==> src/rtl/hs_fifo.sv <==
// rtl/hs_fifo.sv - first-word-fall-through FIFO, push side in, pull side out (optional HS_FIFO_ERR_EN adds sticky ovf/udf)
module hs_fifo #(
  parameter  int DWIDTH = 32,
  parameter  int DEPTH  = 4,
  localparam int LWIDTH = $clog2(DEPTH + 1)
) (
  input  logic              clk,
  input  logic              rst_n,
  output logic              push_rdy,
  input  logic              push_push,
  input  logic [DWIDTH-1:0] push_dat,
  output logic              pull_rdy,
  input  logic              pull_pop,
  output logic [DWIDTH-1:0] pull_dat,
  output logic [LWIDTH-1:0] level
`ifdef HS_FIFO_ERR_EN
  ,
  output logic              ovf,
  output logic              udf
`endif
);

  localparam int PWIDTH = $clog2(DEPTH);

  logic [DWIDTH-1:0] mem [DEPTH];
  logic [PWIDTH-1:0] wr_ptr;
  logic [PWIDTH-1:0] rd_ptr;
  logic [LWIDTH-1:0] level_nxt;
  logic              push_acc;
  logic              pop_acc;

  // Only requests qualified by the registered ready flags take effect.
  assign push_acc = push_push & push_rdy;
  assign pop_acc  = pull_pop & pull_rdy;

  // Head word is read straight from storage at the read pointer.
  assign pull_dat = mem[rd_ptr];

  // Next occupancy; a simultaneous push and pop leaves it unchanged.
  always_comb begin
    level_nxt = level;
    if (push_acc && !pop_acc) begin
      level_nxt = level + LWIDTH'(1);
    end else if (pop_acc && !push_acc) begin
      level_nxt = level - LWIDTH'(1);
    end
  end

  // Pointers, occupancy and the registered ready flags derived from next occupancy.
  always_ff @(posedge clk or negedge rst_n) begin
    if (!rst_n) begin
      wr_ptr   <= '0;
      rd_ptr   <= '0;
      level    <= '0;
      push_rdy <= 1'b0;
      pull_rdy <= 1'b0;
    end else begin
      if (push_acc) begin
        wr_ptr <= (wr_ptr == PWIDTH'(DEPTH - 1)) ? '0 : wr_ptr + PWIDTH'(1);
      end
      if (pop_acc) begin
        rd_ptr <= (rd_ptr == PWIDTH'(DEPTH - 1)) ? '0 : rd_ptr + PWIDTH'(1);
      end
      level    <= level_nxt;
      push_rdy <= (level_nxt != LWIDTH'(DEPTH));
      pull_rdy <= (level_nxt != '0);
    end
  end

  // Storage is written on accepted pushes only and is deliberately not reset.
  always_ff @(posedge clk) begin
    if (push_acc) begin
      mem[wr_ptr] <= push_dat;
    end
  end

`ifdef HS_FIFO_ERR_EN
  // Sticky flags for requests made while the corresponding side was not ready.
  always_ff @(posedge clk or negedge rst_n) begin
    if (!rst_n) begin
      ovf <= 1'b0;
      udf <= 1'b0;
    end else begin
      if (push_push && !push_rdy) begin
        ovf <= 1'b1;
      end
      if (pull_pop && !pull_rdy) begin
        udf <= 1'b1;
      end
    end
  end
`endif

endmodule

==> config.mk <==
export PLATFORM = ihp-sg13g2
export DESIGN_NAME = hs_fifo
export DESIGN_NICKNAME = d
export VERILOG_FILES = /design/src/rtl/hs_fifo.sv
export SDC_FILE = /design/constraint.sdc
export NUM_CORES = 1
export LEC_CHECK = 0
export ABC_AREA = 1
export BUFFER_PORTS_ARGS = -buffer_cell sg13g2_buf_4
export CAP_MARGIN = 10
export CELL_PAD_IN_SITES_DETAIL_PLACEMENT = 1
export CELL_PAD_IN_SITES_GLOBAL_PLACEMENT = 1
export CORE_UTILIZATION = 42
export CTS_CLUSTER_DIAMETER = 100
export DETAILED_ROUTE_END_ITERATION = 16
export GPL_TIMING_DRIVEN = 0
export HOLD_SLACK_MARGIN = 0.1
export PLACE_DENSITY_LB_ADDON = 0.1
export SLEW_MARGIN = 25
export SYNTH_ARGS = -nofsm -noshare
export SYNTH_HDL_FRONTEND = slang
export SYNTH_SLANG_ARGS = --single-unit
==> constraint.sdc <==
create_clock -name clk -period 0.8 [get_ports clk]
set_input_delay 0.16 -clock clk [delete_from_list [all_inputs] [get_ports clk]]
set_output_delay 0.16 -clock clk [all_outputs]
set_load 0.01 [all_outputs]
==> results.md, run 1 <==
- The vias after detailed routing is 7,426.
- Setup repair after global routing could not meet its margin everywhere.
- Sorting the synthesized cells by area gives the leading types as dfrbpq_1 (57%), a21oi_1 (12%), nand2_1 (7.1%), nor2_1 (6.3%), buf_8 (4.4%).
- Based on the critical path, the design can be clocked at up to 670 MHz.
- The internal portion of total power is between 0.03 and 0.04 W.
- The core box area is 27,000 um^2.
- The fraction of layout instances using a drive strength above 1 is 0.496.
- Measured along the x axis, the die boundary spans 202 um.
- The total length of routed wires is 49,700 um.
- CTS placed an instance of buf_8 at the clock tree root.
- The worst hold path begins at pull_pop.
- In this run, distinct cell masters in the synthesized netlist total 20.
- The count of fill cells added during filler insertion is 1,363.
- The kind of critical path is flip-flop to output pin.
- The routed wire length on Metal3 is around 18,000 um.
- The number of antenna violations at the first check in global routing is 0.
- The H-tree was split into 5 levels.
- After layout, the worst setup slack is -0.693 ns.
- The final max-slew violation count is 0.
- The number of global-route vias before repair was 7,086.
- Of the total power, the share spent switching nets is 0.321.
- STA classifies the critical path startpoint as a flip-flop.
- The worst setup path is captured at an output pin.
- The CTS tree is done.
- The signal on the critical path passes through inv_4 -> buf_8 -> buf_16 -> buf_8 -> buf_16 -> nand2_1 -> a22oi_1 -> buf_4.
- The hold buffer count at CTS is 33.
- The count of endpoints failing hold in the final timing report was 0.
- The largest buffer count on any clock path is 3.
- The endpoint of the lowest-slack register-to-register path is mem[0][25].
- The worst register-to-register path begins at push_rdy.
- The endpoint with the worst hold slack is rd_ptr[0].
- For the pin with the worst max-slew slack, the measured transition is approximately 0.26 ns.
- Measured in cells, the most critical reg-to-reg path has a length of 11.
- Clock skew on the completed layout was measured at between 0.02 and 0.03 ns.
- The maximum ir drop on the vdd rail is 21.9 mV.
- The die is approximately 200 um tall.
- between 70 and 80 I/O pins were placed.
- Broken down by cell family, the worst path's largest delay share belongs to buffers and inverters.
- After synthesis the cells add up to 11,700 um^2.
- After detailed routing, the average wire length per cell comes to 44.8 um.
- The number of optimization iterations in the first detailed-route pass is 4.
- The placed wire-length estimate after detailed placement is 22,000 um.
- Summed over all instances, the cell type with the most area after synthesis is dfrbpq_1.
- Of all nets on the critical path, the largest fanout is 8.
- Synthesis handed over a netlist of 692 instances.
- The arrival time of the worst setup path is around 1.3 ns.
- The die covers 40,700 um^2.
- The relative slew slack is 0.895.
- The time the final worst path needs with I/O delays and setup is 1.49 ns.
- The required time of the critical path is roughly 0.64 ns.
- The critical path contains buffers and inverters numbering 6 combined.
- Entering global routing, the biggest net connects 17 pins.
- The total overflow left after global routing is 0.
- The proportion of synthesized chip area in sequential cells is 0.574.
- The setup-violating endpoint count in the final report is 172.
- The leakage component of the power is slightly below 500 nW.
- The part of the total power dissipated in sequential elements is 0.349.
- The number of cells on the worst hold path is 3.
- The count of placed standard cells including taps is approximately 940.
- The initial core utilization is 0.433.
- The filler-free cell count of the finished design is 1,108.
- The final reports fail on fanout limit, setup timing.
- The wire length of the first global-routing pass is about 59,000 um.
- The share of total power dissipated in the clock network is 0.200.
- The all-layer global routing usage is 0.130.
- The top cell type's share of synthesized area is 0.574.
- After synthesis the netlist holds a flip-flop and latch count of 137.
- The number of clock buffers inserted by TritonCTS is 49.
- The combinational share of power is 0.451.
- The path class of the tightest hold or removal check is input port to flip-flop.
- The tool flagged a number of max-cap violations equal to 0.
- The clock net in this run drives a total of 137 sinks.
- The count of port buffers added during placement is 72.
- The instance count on the critical path is 8.
- The worst hold-check slack is ~0.065 ns.
- The initial DRC count is 728.
- The run finished, with violations left.
- The final layout contains 1,136 nets.
- Summed over all nets, the switching power comes to 0.0145 W.
- Dividing the final minimum period by the clock period gives 1.87.
- The internal reg-to-reg setup slack is -0.54 ns.
- At the later pin of the worst-skew pair, clock insertion delay measures 0.40 ns.
- The worst slack at placement is -1.03 ns.
- For this run, the number of Yosys warnings is 1.
- For this run, design rule violations remaining after detail routing come to 0.
- On the worst path, the slowest cell contributes a delay of 0.21 ns.
- The number of inserted diodes is 0.
- In the routed layout, each cell is associated on average with a via count of 6.70.
- At the end of routability-driven placement, the weighted congestion stood at 0.495.
- Summed over all failing endpoints, the final setup total negative slack is -70.76 ns.
- The count of nets left with antenna violations once routing finished came out at 0.
- Across the placement rows, the number of tap cells is 0.
- The total number of placement rows is 43.
- The max-fanout violation count is 1.
- The signed area change from the synthesized netlist to the final layout is 85.1%.
- The slowest cell on the critical path is dfrbpq_2.
- The clock input transition at the sequential cells of the worst setup and hold paths is approximately 0.030 ns.
- In this run the power density over the cells is 2090 nW/um^2.
- The detailed router put a total of 26,800 um of wire on Metal2.
- Dividing the synthesized area by the synthesized cell count gives ~17 um^2.
- The total length of routed Metal4 wires is 4430 um.
[cells by family after synthesis]
group / count (synthesis) / share of synthesized area
simple gates: 230 / 0.148
compound gates: 226 / 0.180
flops: 137 / 0.574
buf+inv: 93 / 0.0905
xor+xnor: 5 / 0.00621
other cells: 1 / 0.000621
[Yosys cell counts]
cell / count
dfrbpq_1: 137
nor2_2: 2
buf_1: 6
a21oi_1: 161
xor2_1: 1
inv_1: 39
nor3_2: 3
o21ai_1: 33
tiehi: 1
xnor2_1: 4
a22oi_1: 32
inv_4: 2
nor2_1: 101
nand2_1: 114
buf_8: 22
nand2b_1: 1
buf_4: 8
nand3_1: 5
nand2_2: 4
buf_2: 16
[worst max path at each step]
stage | startpoint | to | slack [ns]
6_report | rd_ptr[0] | pull_dat[1] | -0.69
5_1_grt | rd_ptr[0] | pull_dat[1] | -0.75
4_1_cts | rd_ptr[0] | pull_dat[1] | -0.62
3_5_place_dp | push_push | mem[1][28] | -1.03
3_3_place_gp | rd_ptr[0] | pull_dat[13] | -0.31
2_1_floorplan | push_rdy | mem[1][10] | -0.05
[layout make-up]
cell class / instances / area [um^2] / share of cell area
multi-input combinational: 461 / 5080 / 0.235
clock buffer: 50 / 1510 / 0.0699
buffer: 45 / 1550 / 0.0716
clock inverter: 9 / 49.0 / 0.00226
tie: 128 / 929 / 0.0429
inverter: 41 / 256 / 0.0118
timing repair buffer: 237 / 5540 / 0.256
sequential: 137 / 6730 / 0.311
[stage by stage]
step | utilization | cell area (um^2) | total power (W)
6_report | 0.801 | 21600 | 0.0452
5_1_grt | 0.801 | 21600 | 0.0465
4_1_cts | 0.725 | 19600 | 0.0397
3_5_place_dp | 0.540 | 14600 | 0.0260
3_3_place_gp | 0.527 | 14200 | 0.0250
2_1_floorplan | - | 13200 | 0.0210
[repair_timing]
action | CTS | global route
endpoints found under the hold margin | 131 | 2
setup endpoints to repair | 172 | 172
pin swaps | 32 | 47
gates resized for setup | 330 | 209
setup buffers | 36 | 58
[power groups by stage]
stage / registers [W] / logic (W) / clock network (W)
final: 0.0158 / 0.0204 / 0.00904
after global routing: 0.0159 / 0.0213 / 0.00935
after CTS: 0.0151 / 0.0159 / 0.00862
after detailed placement: 0.0150 / 0.0111 / 0
after global placement: 0.0148 / 0.0102 / 0
after floorplan: 0.0146 / 0.00633 / 0
[tightest hold or removal path: stages]
cell	delay, ns
buf_4	0.06
nand2_2	0.09
xnor2_1	0.09
[flip-flops by register name, indices dropped and copies added (netlist names)]
register  flops
pull_rdy      1
wr_ptr        2
mem         128
push_rdy      1
rd_ptr        2
level         3
[routing by layer]
metal / share of wire / GRT usage
Metal5: 0.00097 / 0
Metal2: 0.54 / 0.360
Metal3: 0.37 / 0.176
Metal4: 0.089 / 0.00844
[cell usage in the layout, fill, tap and decap left out]
master / Yosys / routed
a21oi_1: 161 / 36
a21oi_2: 0 / 125
a22oi_1: 32 / 32
buf_1: 6 / 31
buf_16: 0 / 103
buf_2: 16 / 6
buf_4: 8 / 71
buf_8: 22 / 88
dfrbpq_1: 137 / 129
dfrbpq_2: 0 / 8
dlygate4sd3_1: 0 / 33
inv_1: 39 / 44
inv_2: 0 / 2
inv_4: 2 / 3
inv_8: 0 / 1
nand2_1: 114 / 63
nand2_2: 4 / 55
nand2b_1: 1 / 1
nand3_1: 5 / 5
nor2_1: 101 / 18
nor2_2: 2 / 85
nor3_2: 3 / 3
o21ai_1: 33 / 33
tiehi: 1 / 128
xnor2_1: 4 / 4
xor2_1: 1 / 1
No activity file was read; power rests on OpenSTA's default activity.
==> run 2: changes to the inputs <==
==> constraint.sdc (replaced) <==
create_clock -name clk -period 1.2 [get_ports clk]
set_input_delay 0.24 -clock clk [delete_from_list [all_inputs] [get_ports clk]]
set_output_delay 0.24 -clock clk [all_outputs]
set_load 0.01 [all_outputs]
==> run 2 against run 1 <==
Net effect:
- the flow still finishes with violations (fanout limit, setup timing)
- cell count down 5.9%
- register-to-register slack better by 0.56 ns
- die area unchanged
- sequential share of layout area up 6.7 points
- utilization down 14 points
- setup slack better by 0.36 ns
==> results.md, run 2 (synthesis results as in run 1) <==
- For the finished layout, the period the worst path requires is 1.53 ns.
- The delay of the slowest cell on the worst path is 0.23 ns (+0.02 ns).
- The number of buffers and inverters on the critical path is 5 (-1).
- The path class of the tightest hold or removal check is input port to flip-flop.
- The leakage component of the power is 646 nW (+32%).
- Counting stages on the worst path, the most repeated cell is buf_16.
- The number of tapcells is 0 (unchanged).
- Leaving out fill and tap cells, the most frequent cells in the layout are a21oi_1 (134), dfrbpq_1 (134), tiehi (128).
- The final max-slew violation count came to 0 (unchanged).
- The CTS tree is done.
- The final core utilization was 0.659 (-0.142).
- The maximum ir drop on the vdd rail is 17.8 mV (-19%).
- In this design, the largest share of critical-path delay is due to buffers and inverters.
- The routed length per instance is 32.7 um (-27%).
- The number of clock sinks seen by CTS is 137 (unchanged).
- The max-fanout violation count is 1 (unchanged).
- The relative slew slack is 0.900 (+0.00489).
- The core box area was 27,000 um^2 (unchanged).
- The all-layer global routing usage was 0.107 (-0.0232).
- The vias after detailed routing was 6,173 (-17%).
- The filler-free cell count of the finished design is 1,043 (-5.9%).
- The worst clock skew is 0.00740 ns (-0.0223 ns).
- The worst-path maximum fanout was 8 (unchanged).
- The count of port buffers added during placement was 72 (unchanged).
- The final non-filler cell area was 17,800 um^2 (-18%).
- The placed wire-length estimate after detailed placement was 22,100 um (+0.56%).
- The number of remaining DRC errors is 0 (unchanged).
- The global placer's final weighted congestion is 0.492 (-0.57%).
- The max-capacitance violation count is 0 (unchanged).
- The count of endpoints failing hold in the final timing report came to 0 (unchanged).
- The number of nets in the finished design is 1,072 (-5.6%).
- The die footprint is 40,700 um^2 (unchanged).
- The number of antenna violations at the first check in global routing is 0 (unchanged).
- The arrival time of the worst setup path is 1.29 ns (-0.04 ns).
- The maximum achievable frequency is 654 MHz.
- The flow ran to the end, but the final reports show violations.
- The clock input transition at the sequential cells of the worst setup and hold paths is 0.03 ns (about the same).
- The critical path goes through buf_8 -> buf_16 -> buf_16 -> buf_16 -> a21oi_2 -> a22oi_1 -> buf_4.
- The overall overflow remaining after global route is 0 (unchanged).
- The required time of the critical path is 0.96 ns (+0.32 ns).
- The kind of launch point of the worst setup path is a flip-flop.
- Setup repair after global routing could not meet its margin everywhere.
- The flip-flop count of the largest register after layout is 128 (unchanged).
- The transition time at the pin with the least slew margin came to 0.251 ns (-0.0123 ns).
- The wire length of the first global-routing pass is 49,000 um (-17%).
- The clock root buffer is buf_8.
- The largest net degree at the start of global routing was 17 (unchanged).
- The largest buffer count on any clock path came to 3 (unchanged).
- The count of placed standard cells including taps is 941 (unchanged).
- The number of inserted diodes is 0 (unchanged).
- The most flop-heavy register is mem.
- The setup-violating endpoint count in the final report is 32 (-81%).
- The post-detailed-placement cell area is 14,000 um^2 (-3.9%).
- The chip width is 202 um (unchanged).
- The period utilization is 1.27.
- The number of clock buffers inserted by TritonCTS came to 49 (unchanged).
- The checks that failed: fanout limit, setup timing.
- The total number of H-tree levels is 5 (unchanged).
- The top-level port count is 73 (unchanged).
- The remaining antenna violation count after routing is 0 (unchanged).
- The capturing element type of the critical path is an output pin.
- The number of optimization iterations in the first detailed-route pass is 5 (+1).
- The cell area power density is 1420 nW/um^2 (-32%).
- The count of fill cells added during filler insertion is 1,643 (+21%).
- The largest individual stage delay along the critical path comes from the cell dfrbpq_2.
- The worst slack at placement came to -0.655 ns (+0.373 ns).
- The signed area change from the synthesized netlist to the final layout is 52.2%.
- The final setup slack of the worst path is -0.329 ns (+0.364 ns).
- The initial DRC count came to 470 (-35%).
- The source-to-sink clock delay at the later pin of the worst-skew pair is 0.37 ns (-0.03 ns).
- The total length of routed wires was 34,100 um (-31%).
- The via density per instance is 5.92 (-12%).
- The die boundary height came to 202 um (unchanged).
- The total number of placement rows is 43 (unchanged).
- The fraction of layout instances using a drive strength above 1 is 0.282 (-0.215).
- The initial core utilization was 0.433 (unchanged).
- In the final layout, the registers with the most flip-flops are mem: 128 flops, level: 3 flops.
- The worst hold-check slack is 0.117 ns (+0.0524 ns).
- The number of global-route vias before repair is 6,520 (-8.0%).
- By startpoint and endpoint, the worst setup path is classified as flip-flop to output pin.
[run 2: repair_timing]
action / 4_1_cts / 5_1_grt
gates resized for setup: 192 / 51
endpoints found under the setup margin: 160 / 150
setup buffers: 13 / 4
pin swaps: 32 / 33
hold endpoints to repair: 87 / 0
hold buffers: 29 / 0
[run 2: routing by layer]
metal / global-route usage / part of all wire / vias to the layer above / routed length (um)
Metal2: 0.281 / 0.56 / 2977 / 19100
Metal1: - / - / 2990 / -
Metal5: 0 / 0.00076 / - / 26
Metal4: 0.00703 / 0.049 / 5 / 1680
Metal3: 0.155 / 0.39 / 201 / 13300
[run 2: worst paths after layout]
path,cells after the start,slack [ns],end,start
min in group asynchronous,2,0.41,wr_ptr[1],rst_n
max reg2reg,10,0.02,mem[2][5],push_rdy
max in group asynchronous,3,0.47,wr_ptr[0],rst_n
min reg2reg,2,0.29,mem[0][29],mem[0][29]
min,3,0.12,mem[3][26],push_dat[26]
max,7,-0.33,pull_dat[22],rd_ptr[0]
[run 2: through the flow]
| step | setup TNS (ns) | power [W] |
|---|---|---|
| after CTS | -8.05 | 0.0244 |
| after global placement | -0.0379 | 0.0160 |
| final | -8.33 | 0.0252 |
| after global routing | -11.36 | 0.0264 |
| after floorplan | 0 | 0.0133 |
| after detailed placement | -79.99 | 0.0166 |
[run 2: cell type report]
| type | instances | area (um^2) | share of cell area |
|---|---|---|---|
| multi-input combinational | 461 | 4150 | 0.233 |
| buffer | 50 | 1140 | 0.0643 |
| clock inverter | 9 | 49.0 | 0.00275 |
| timing repair buffer | 168 | 3060 | 0.172 |
| inverter | 41 | 245 | 0.0138 |
| clock buffer | 49 | 1500 | 0.0845 |
| tie | 128 | 929 | 0.0522 |
| sequential | 137 | 6720 | 0.378 |
[run 2: worst min-delay path, delay by kind of cell]
| kind | cells | cell delay (ns) |
|---|---|---|
| compound gates | 1 | 0.08 |
| buf+inv | 2 | 0.14 |
[run 2: report_power, final]
part / internal, W / switching [W]
clock network: 0.00397 / 0.00177
logic: 0.00493 / 0.00451
registers: 0.00912 / 0.000938
==> run 3: changes to the inputs <==
--- a/config.mk
+++ b/config.mk
@@ -10,7 +10,7 @@
 export CAP_MARGIN = 10
 export CELL_PAD_IN_SITES_DETAIL_PLACEMENT = 1
 export CELL_PAD_IN_SITES_GLOBAL_PLACEMENT = 1
-export CORE_UTILIZATION = 42
+export CORE_UTILIZATION = 47
 export CTS_CLUSTER_DIAMETER = 100
 export DETAILED_ROUTE_END_ITERATION = 16
 export GPL_TIMING_DRIVEN = 0
==> constraint.sdc (replaced) <==
create_clock -name clk -period 1.5 [get_ports clk]
set_input_delay 0.3 -clock clk [delete_from_list [all_inputs] [get_ports clk]]
set_output_delay 0.3 -clock clk [all_outputs]
set_load 0.01 [all_outputs]
==> run 3 against run 2 <==
Net effect:
- the run still ends with fanout limit, setup timing unresolved
- combinational power decreased by 16%
- wire length up 13%
- worst hold slack better by 0.038 ns
- critical endpoint is now pull_dat[31]
- largest cell class unchanged
- largest power group unchanged
==> results.md, run 3 (synthesis results as in run 1) <==
- The run finished, with violations left.
- The checks that failed: fanout limit, setup timing.
- The routed wire length on Metal3 is 14,700 um (+11%).
- The wire length of the first global-routing pass is 53,100 um (+8.4%).
- The die boundary height was 193 um (-4.5%).
- The source-to-sink clock delay at the later pin of the worst-skew pair is 0.38 ns (about the same).
- The flip-flop count of the largest register after layout is 128 (unchanged).
- The leakage component of the power was 488 nW (-24%).
- The period utilization is 1.05.
- The total number of H-tree levels was 5 (unchanged).
- The via density per instance is 6.45 (+8.9%).
- The largest buffer count on any clock path is 3 (unchanged).
- The placed wire-length estimate after detailed placement is 21,800 um (-1.4%).
- The core box area is 24,300 um^2 (-9.9%).
- The count of endpoints failing hold in the final timing report is 0 (unchanged).
- The arrival time of the worst setup path is 1.28 ns (about the same).
- The length of routed wiring on Metal2 was 21,000 um (+10%).
- The count of fill cells added during filler insertion was 1,411 (-14%).
- The initial core utilization is 0.480 (+0.0475).
- The number of inserted diodes came to 0 (unchanged).
- The number of clock sinks seen by CTS is 137 (unchanged).
- The setup-violating endpoint count in the final report was 23 (-28%).
- The final setup slack of the worst path was -0.0752 ns (+0.254 ns).
- The kind of critical path is flip-flop to output pin.
- The number of optimization iterations in the first detailed-route pass is 4 (-1).
- The library cell used most frequently in the layout, excluding fill and tap cells, is dfrbpq_1.
- The routed length per instance is 37.6 um (+15%).
- The cell area power density is 1190 nW/um^2 (-16%).
- The final max-slew violation count is 0 (unchanged).
- The largest registers in the layout are mem: 128 flops, level: 3 flops.
- The required time of the critical path came to 1.20 ns (+0.24 ns).
- The global placer's final weighted congestion was 0.504 (+2.3%).
- The die footprint came to 37,100 um^2 (-8.8%).
- The worst slack at placement is -0.350 ns (+0.305 ns).
- The largest net degree at the start of global routing is 17 (unchanged).
- The final core utilization is 0.719 (+0.0599).
- The max-fanout violation count is 1 (unchanged).
- The signed area change from the synthesized netlist to the final layout is 49.7%.
- The total number of placement rows is 41 (-4.7%).
- The number of clock buffers inserted by TritonCTS was 49 (unchanged).
- TritonCTS built the clock tree.
- The capturing element type of the critical path is an output pin.
- The count of port buffers added during placement was 72 (unchanged).
- The chip width came to 193 um (-4.5%).
- The clock input transition at the sequential cells of the worst setup and hold paths was 0.03 ns (about the same).
- Setup repair after global routing could not meet its margin everywhere.
- The maximum achievable frequency is 635 MHz.
- The number of tapcells is 0 (unchanged).
- The clock root buffer is buf_8.
- The worst-path maximum fanout is 5 (-3).
- The remaining antenna violation count after routing was 0 (unchanged).
- The number of nets in the finished design came to 1,058 (-1.3%).
- The most flop-heavy register is mem.
- The total length of routed wires came to 38,700 um (+13%).
- The initial DRC count is 555 (+18%).
- The number of global-route vias before repair is 6,649 (+2.0%).
- The transition time at the pin with the least slew margin is 0.279 ns (+0.0279 ns).
- The fraction of layout instances using a drive strength above 1 is 0.297 (+0.0155).
- Leaving out fill and tap cells, the most frequent cells in the layout are dfrbpq_1 (136), tiehi (128), a21oi_1 (114).
- The vias after detailed routing was 6,634 (+7.5%).
- The total length of routed Metal4 wires is 2930 um (+74%).
- The kind of launch point of the worst setup path is a flip-flop.
- The all-layer global routing usage was 0.130 (+0.0225).
- The worst clock skew was 0.0162 ns (+0.00882 ns).
- The relative slew slack is 0.889 (-0.0111).
- The number of remaining DRC errors came to 0 (unchanged).
- Subtracting the final worst setup slack from the clock period gives around 1.6 ns.
- The classification of the worst-slack hold path is input port to flip-flop.
- The maximum ir drop on the vdd rail is 16.7 mV (-6.1%).
- The top-level port count is 73 (unchanged).
- The number of antenna violations at the first check in global routing is 0 (unchanged).
- The overall overflow remaining after global route came to 0 (unchanged).
- The max-capacitance violation count came to 0 (unchanged).
- The top routing layer in use is Metal4.
run 3: cell types whose count changed in the layout (fill, tap and decap cells not counted), moves of 7 or more:
cell and delta:
dlygate4sd3_1 -13, buf_8 -13, buf_2 +7, buf_1 +10, a21oi_2 +20, a21oi_1 -20
run 3: area by class of cell:
type / count / area [um^2] / share of cell area
sequential: 137 / 6710 / 0.384
multi-input combinational: 461 / 4270 / 0.244
timing repair buffer: 155 / 2590 / 0.148
clock buffer: 49 / 1500 / 0.0860
buffer: 49 / 1190 / 0.0678
tie: 128 / 929 / 0.0531
inverter: 41 / 245 / 0.0140
clock inverter: 9 / 49.0 / 0.00280
run 3: worst max-delay path: stages (launching register included):
cell and delay, ns:
dfrbpq_2 0.21, inv_4 0.04, buf_8 0.08, buf_16 0.08, buf_2 0.11, nand2_1 0.07, a22oi_1 0.17, buf_4 0.15
run 3: what timing repair did:
item,CTS,global route
resized for setup,153,70
setup buffers,11,6
hold buffers,1,15
pin swaps,20,30
setup endpoints to repair,113,76
hold endpoints to repair,1,42
run 3: stage by stage:
stage          total power [W]  area [um^2]  setup TNS (ns)  std cells  hold WS [ns]
3_5_place_dp            0.0133        14000          -29.05        941         0.282
5_1_grt                 0.0216        17500           -3.41       1029         0.144
2_1_floorplan           0.0107        12600               0        819         0.267
3_3_place_gp            0.0127        13700               0        891         0.277
4_1_cts                 0.0196        16900          -0.608       1010         0.131
6_report                0.0208        17500          -0.570       1029         0.155
run 3: final timing paths:
path,start,end,slack [ns],depth (start not counted)
hold / removal,push_dat[25],mem[1][25],0.15,3
setup reg to reg,wr_ptr[0],mem[3][22],-0.03,8
hold reg to reg,mem[0][14],mem[0][14],0.29,2
setup / recovery,rd_ptr[0],pull_dat[31],-0.08,7
max in group asynchronous,rst_n,level[2],0.71,3
min in group asynchronous,rst_n,wr_ptr[1],0.48,2
run 3: power breakdown:
part | total (W) | internal (W) | switching (W)
logic | 0.00793 | 0.00399 | 0.00394
clock network | 0.00470 | 0.00318 | 0.00151
registers | 0.00817 | 0.00729 | 0.000880
total | 0.0208 | 0.0145 | 0.00634
run 3: layer usage:
metal   global-route usage  vias to the layer above
Metal1                   -                     2953
Metal5                   0                        -
Metal4             0.00841                        0
Metal3               0.181                      343
Metal2               0.348                     3338
